`src/rtl/saturate_if.sv`:
```
// Clamp-stage bus: input sample with its qualifier, and the registered
// clamped result with its clip flags.
interface saturate_if #(
    parameter int IN_W  = 10,
    parameter int OUT_W = 8
);
    logic             in_valid;
    logic [IN_W-1:0]  in_data;
    logic             out_valid;
    logic [OUT_W-1:0] out_data;
    logic             sat_hi;
    logic             sat_lo;

    // Upstream stage drives samples and observes the clamped result.
    modport master (
        output in_valid,
        output in_data,
        input  out_valid,
        input  out_data,
        input  sat_hi,
        input  sat_lo
    );

    // The clamp itself.
    modport slave (
        input  in_valid,
        input  in_data,
        output out_valid,
        output out_data,
        output sat_hi,
        output sat_lo
    );
endinterface

```
`src/rtl/saturate.sv`:
```
// Unsigned output clamp with one register stage and clip flags.
// Define SATURATE_STATS_EN to add a sticky 16-bit clipped-sample counter.
module saturate #(
    parameter int IN_W      = 10,
    parameter int OUT_W     = 8,
    parameter bit SIGNED_IN = 1'b0
) (
    input  logic        clk,
    input  logic        reset,
    saturate_if.slave   bus
`ifdef SATURATE_STATS_EN
    ,
    input  logic        stat_clr,
    output logic [15:0] stat_count
`endif
);

    logic [OUT_W-1:0] clamp_data;
    logic             clip_hi;
    logic             clip_lo;

    // Any set bit above the output range means the value exceeds MAX; in
    // signed mode the sign bit is tested first so this only sees positives.
    // NOTE: every always_comb output gets a default first so no path can infer a latch.
    always_comb begin
        clamp_data = bus.in_data[OUT_W-1:0];
        clip_hi    = 1'b0;
        clip_lo    = 1'b0;
        if (SIGNED_IN && bus.in_data[IN_W-1]) begin
            clamp_data = '0;
            clip_lo    = 1'b1;
        end else if (|bus.in_data[IN_W-1:OUT_W]) begin
            clamp_data = '1;
            clip_hi    = 1'b1;
        end
    end

    // Data and flags only move on a valid sample so downstream sees the
    // last result held while the stream idles.
    // NOTE: registered state uses non-blocking assignments so all flops update together.
    always_ff @(posedge clk) begin
        if (reset) begin
            bus.out_valid <= 1'b0;
            bus.out_data  <= '0;
            bus.sat_hi    <= 1'b0;
            bus.sat_lo    <= 1'b0;
        end else begin
            bus.out_valid <= bus.in_valid;
            if (bus.in_valid) begin
                bus.out_data <= clamp_data;
                bus.sat_hi   <= clip_hi;
                bus.sat_lo   <= clip_lo;
            end
        end
    end

`ifdef SATURATE_STATS_EN
    logic [15:0] clip_count;

    // Clear wins over a coincident clipped sample; the count sticks at all-ones.
    always_ff @(posedge clk) begin
        if (reset || stat_clr) begin
            clip_count <= '0;
        end else if (bus.in_valid && (clip_hi || clip_lo) && (clip_count != 16'hFFFF)) begin
            clip_count <= clip_count + 16'd1;
        end
    end

    assign stat_count = clip_count;
`endif

endmodule

```
`src/flat_wrapper.sv`:
```
// flat-port wrapper written by rule: the top's interface ports become plain ports
module saturate_flat 
#(
    parameter int IN_W      = 10,
    parameter int OUT_W     = 8,
    parameter bit SIGNED_IN = 1'b0
)
  (clk, reset, bus_in_valid, bus_in_data, bus_out_valid, bus_out_data, bus_sat_hi, bus_sat_lo);
  saturate_if #(.IN_W(IN_W), .OUT_W(OUT_W)) bus_i ();
  input  logic clk;
  input  logic reset;
  input wire logic [$bits(bus_i.in_valid)-1:0] bus_in_valid;
  input wire logic [$bits(bus_i.in_data)-1:0] bus_in_data;
  output wire logic [$bits(bus_i.out_valid)-1:0] bus_out_valid;
  output wire logic [$bits(bus_i.out_data)-1:0] bus_out_data;
  output wire logic [$bits(bus_i.sat_hi)-1:0] bus_sat_hi;
  output wire logic [$bits(bus_i.sat_lo)-1:0] bus_sat_lo;
  assign bus_i.in_valid = bus_in_valid;
  assign bus_i.in_data = bus_in_data;
  assign bus_out_valid = bus_i.out_valid;
  assign bus_out_data = bus_i.out_data;
  assign bus_sat_hi = bus_i.sat_hi;
  assign bus_sat_lo = bus_i.sat_lo;
  saturate #(.IN_W(IN_W), .OUT_W(OUT_W), .SIGNED_IN(SIGNED_IN)) u_core (.clk(clk), .reset(reset), .bus(bus_i));
endmodule
```
`config.mk`:
```
export PLATFORM = asap7
export DESIGN_NAME = saturate_flat
export DESIGN_NICKNAME = d
export VERILOG_FILES = /design/src/rtl/saturate_if.sv /design/src/rtl/saturate.sv /design/src/flat_wrapper.sv
export SDC_FILE = /design/constraint.sdc
export NUM_CORES = 1
export LEC_CHECK = 0
export BUFFER_PORTS_ARGS = -buffer_cell BUFx2_ASAP7_75t_R
export CAP_MARGIN = 20
export CORE_AREA = 2 2 7.4 7.6
export CORNER = WC
export DETAILED_ROUTE_END_ITERATION = 12
export DIE_AREA = 0 0 9.4 9.6
export PLACE_DENSITY = 0.53
export SLEW_MARGIN = 40
export SYNTH_ARGS = -nofsm -noshare
export SYNTH_HDL_FRONTEND = slang
export SYNTH_SLANG_ARGS = --single-unit
export TNS_END_PERCENT = 50
```
`constraint.sdc`:
```
# times in ps, capacitances in fF
create_clock -name clk -period 240 [get_ports clk]
set_input_delay 12 -clock clk [delete_from_list [all_inputs] [get_ports clk]]
set_output_delay 12 -clock clk [all_outputs]
set_load 1 [all_outputs]
```
### Yosys cells after proc, flatten, opt, wreduce, memory -nomap -nowiden

Index checks and enable logic that the tools add are counted.

* mux-type cells: 2
* reduce and logical (&&, ||, !) cells: 1

Operators with widths (count)
* $mux 8: 1
* $reduce_or 2->1: 1
* $mux 1: 1

* register bits: 10
* input bits: 13
* output and inout port bits: 11
* logic and storage cells: 6

### Longest topological paths before layout

* depth in word-level cells: 2
* mapped depth: 5
* depth with buffers taken out: 3

### Least setup slack after synthesis

No wires, ideal clock.

* path type: input port to flip-flop
* from: input bus_in_data[8]
* to: register u_core.bus.out_data[0] (netlist name)
* library setup time: 7.9 ps
* data arrival time: 201.5 ps
* required time: 232.1 ps
* slack: 30.5 ps
* cell stages on the path: 5
* path buffers: 2
* cells stage by stage: OR2x2 > BUFx6f > OR3x1 > OA211x2 > BUFx6f

* longest elaborated chain between the ends: 2

Ends and longest elaborated chain
* from (decl): RTL line flat_wrapper.sv:13 `input wire logic [$bits(bus_i.in_data)-1:0] bus_in_data;`
* $reduce_or 2->1: RTL line saturate.sv:32 `end else if (|bus.in_data[IN_W-1:OUT_W]) begin`
* $mux 8: RTL line saturate.sv:32

Every way passes these cells.
A chain may end at the register's enable or synchronous reset.

### Worst setup path after layout

* from: register u_core.bus.out_data[3] (netlist name)
* to: output bus_out_data[3]

RTL lines
* to (decl): RTL line flat_wrapper.sv:15 `output wire logic [$bits(bus_i.out_data)-1:0] bus_out_data;`

No word-level cell between the ends.

==> flow_summary.toml <==
[timing]
finalMaxSlewViolations = 0
remaining_max_slew_budget_at_the_tightest_pin = 0.724
worstMarginPinSlew_ps = 88.5
holdWs_ps = 20.1
timing.final.crit_period_ps = 199
setup_violations = 0
period_share = 0.830
max_freq_ghz = 5.02
finClkSkew_ps = 0
setup_tns_ps = 0
hold_viol = 0
grt_setup_unrepaired = "false"

[worst_setup_path]
critical_path_class = "reg2out"
arrival_ps = 187
worst_setup_path_end_kind = "output port"
setup.worst_path.start_class = "flip-flop"
worst_ep_required_time_ps = 228
path_max_fanout = 2

[pwr]
power.combinational.fraction = 0.188
clock_power_share = 0.279
static-leakage-power_nw = 85.9
worst_ir_drop_vdd_mv = 3.88
p_per_area_nw_per_um2 = 9240
internal_power_uw = 59.8
p_sw_uw = 19.1
pwr-share-seq = 0.533
power.share.switching = 0.242

[routing]
post_drt_via_cell_ratio = 4.03
sum_of_m3_wire_segment_lengths_after_detailed_routing_um = 48
route.final.wire_length_um = 150
drc = 0
routedLengthm2_um = 63
ant_nets = 0
dr.pass1.iters = 2
detailroute.via_count = 439
m4WireLength_um = 17
drt_first_iter_violations = 3
wire_per_inst_um = 1.38

[place]
port-buffer-count = 22
placement.cell_area_um2 = 8.34
dp.cells = 106
finalWeightedCongestion = 0.471
place_hpwl_um = 125

[floorplanning]
die-height_um = 9.60
initial_utilization = 0.241
die_width_um = 9.40
boundaryPins = 24
floorplan.core_area_um2 = 28.9
dieArea_um2 = 90.2
placementRows = 20

[layout]
antenna_cells = 0
layoutNonFillerInstCount = 109
area_growth_pct = 23.1
total_non_filler_cell_area_in_the_finished_layout_um2 = 8.56
post_route_cells_drive_above_1_share = 0.551
final_net_count = 84

[flow_run]
max_capacitance_violation_count = 0

[grt]
grt_first_pass_wirelength_um = 225
global_route.usage.total = 0.0213
largest_net_degree_at_the_start_of_global_routing = 11
overflow = 0
grt_pass1_vias = 440

[synth]
synth_top_cell_by_area = "DFFHQNx1"
syn_nets = 67
netlist-cell-type-count = 10
yosys_warnings = 1
postSynthCellCount = 54
synth_top_cell_area_share = 0.419
yosysSeqAreaShare = 0.419
synthesis.area_um2 = 6.96
synth-seq-cells = 10
synthTopCellsByArea = "DFFHQNx1 (42%), BUFx6f (19%), OA211x2 (13%)"
synthesis.area_per_instance_um2 = 0.129

[clock_network]
cts-buffers-inserted = 3
postCtsSetupRepairBufs = 0
holdBufCountCts = 0
ctsHtreeMaxLevel = 1
postCtsResizedCells = 0
clock-sinks = 10
root_buffer = "BUFx2"
cts.reportedPaths.clkPinSlew_ps = 29
ctsLongestPathBuffers = 2
clk-insertion-delay-late_ps = 57
cts_tree = "built"

[status]
run_status = "completed"

[hold_path]
hold_class = "in2reg"
stage by stage:
stage | power, mW | worst slack (ps) | utilization
3_3_place_gp | 0.0585 | 39.0 | 0.289
3_5_place_dp | 0.0585 | 38.6 | 0.289
4_1_cts | 0.0797 | 38.2 | 0.296
2_1_floorplan | 0.0583 | 30.5 | -
6_report | 0.0790 | 40.8 | 0.296
5_1_grt | 0.0818 | 29.4 | 0.296
cells in the final DEF (no fill, tap or decap), drive strengths merged:
cell    instances
INV            12
OR2             1
TIELO           1
AND2            1
BUF            26
OA21            2
OR3             8
DFFHQN         10
OA211           8
critical path, cell delays in order (launching register included):
cell,delay (ps)
DFFHQNx1,76
INVx1,22
BUFx2,32
synth_stat cells, drive strengths merged:
cell type / instances
BUF: 11
OR2: 1
TIELO: 1
OA21: 2
OR3: 8
AND2: 1
OA211: 8
INV: 12
DFFHQN: 10
state kept, by name, indices dropped and copies added, names as in the netlist:
| name | cells |
|---|---|
| u_core.bus.out_valid | 1 |
| u_core.bus.out_data | 8 |
| u_core.bus.sat_hi | 1 |
cell families after synthesis:
| logic type | after synthesis | share of synthesized area |
|---|---|---|
| buf+inv | 23 | 0.285 |
| compound gates | 10 | 0.164 |
| flops | 10 | 0.419 |
| other cells | 1 | 0.00629 |
| simple gates | 10 | 0.126 |
per-layer routing:
| layer | up-vias | GRT usage | share of wire |
|---|---|---|---|
| M1 | 193 | - | - |
| M2 | 207 | 0.0448 | 0.42 |
| M3 | 26 | 0.0250 | 0.32 |
| M4 | 13 | 0.0176 | 0.11 |
| M5 | 0 | 0.0219 | 0.14 |
| M6 | 0 | 0 | 0 |
| M7 | - | 0 | 0 |
power groups by stage:
stage	Clock (mW)	Sequential (mW)	Combinational [mW]
after floorplan	0	0.0433	0.0150
after global placement	0	0.0434	0.0151
after detailed placement	0	0.0433	0.0152
after CTS	0.0223	0.0421	0.0152
after global routing	0.0235	0.0422	0.0160
final	0.0221	0.0421	0.0149
cell type report:
type	count	area, µm²
Multi-Input combinational cell	20	2.01
Clock buffer	3	0.219
Fill cell	152	20.3
Timing Repair Buffer	23	1.68
Tie cell	1	0.0437
Inverter	12	0.525
Sequential cell	10	2.92
Tap cell	40	1.17
final timing paths:
| check | from | endpoint | slack, ps | cells past startpoint |
|---|---|---|---|---|
| max | u_core.bus.out_data[3] | bus_out_data[3] | 41 | 2 |
| min | reset | u_core.bus.out_valid | 20 | 3 |
| max reg2reg | u_core.bus.sat_hi | u_core.bus.sat_hi | 66 | 3 |
| min reg2reg | u_core.bus.out_data[1] | u_core.bus.out_data[1] | 114 | 2 |
No activity file was read; power rests on OpenSTA's default activity.
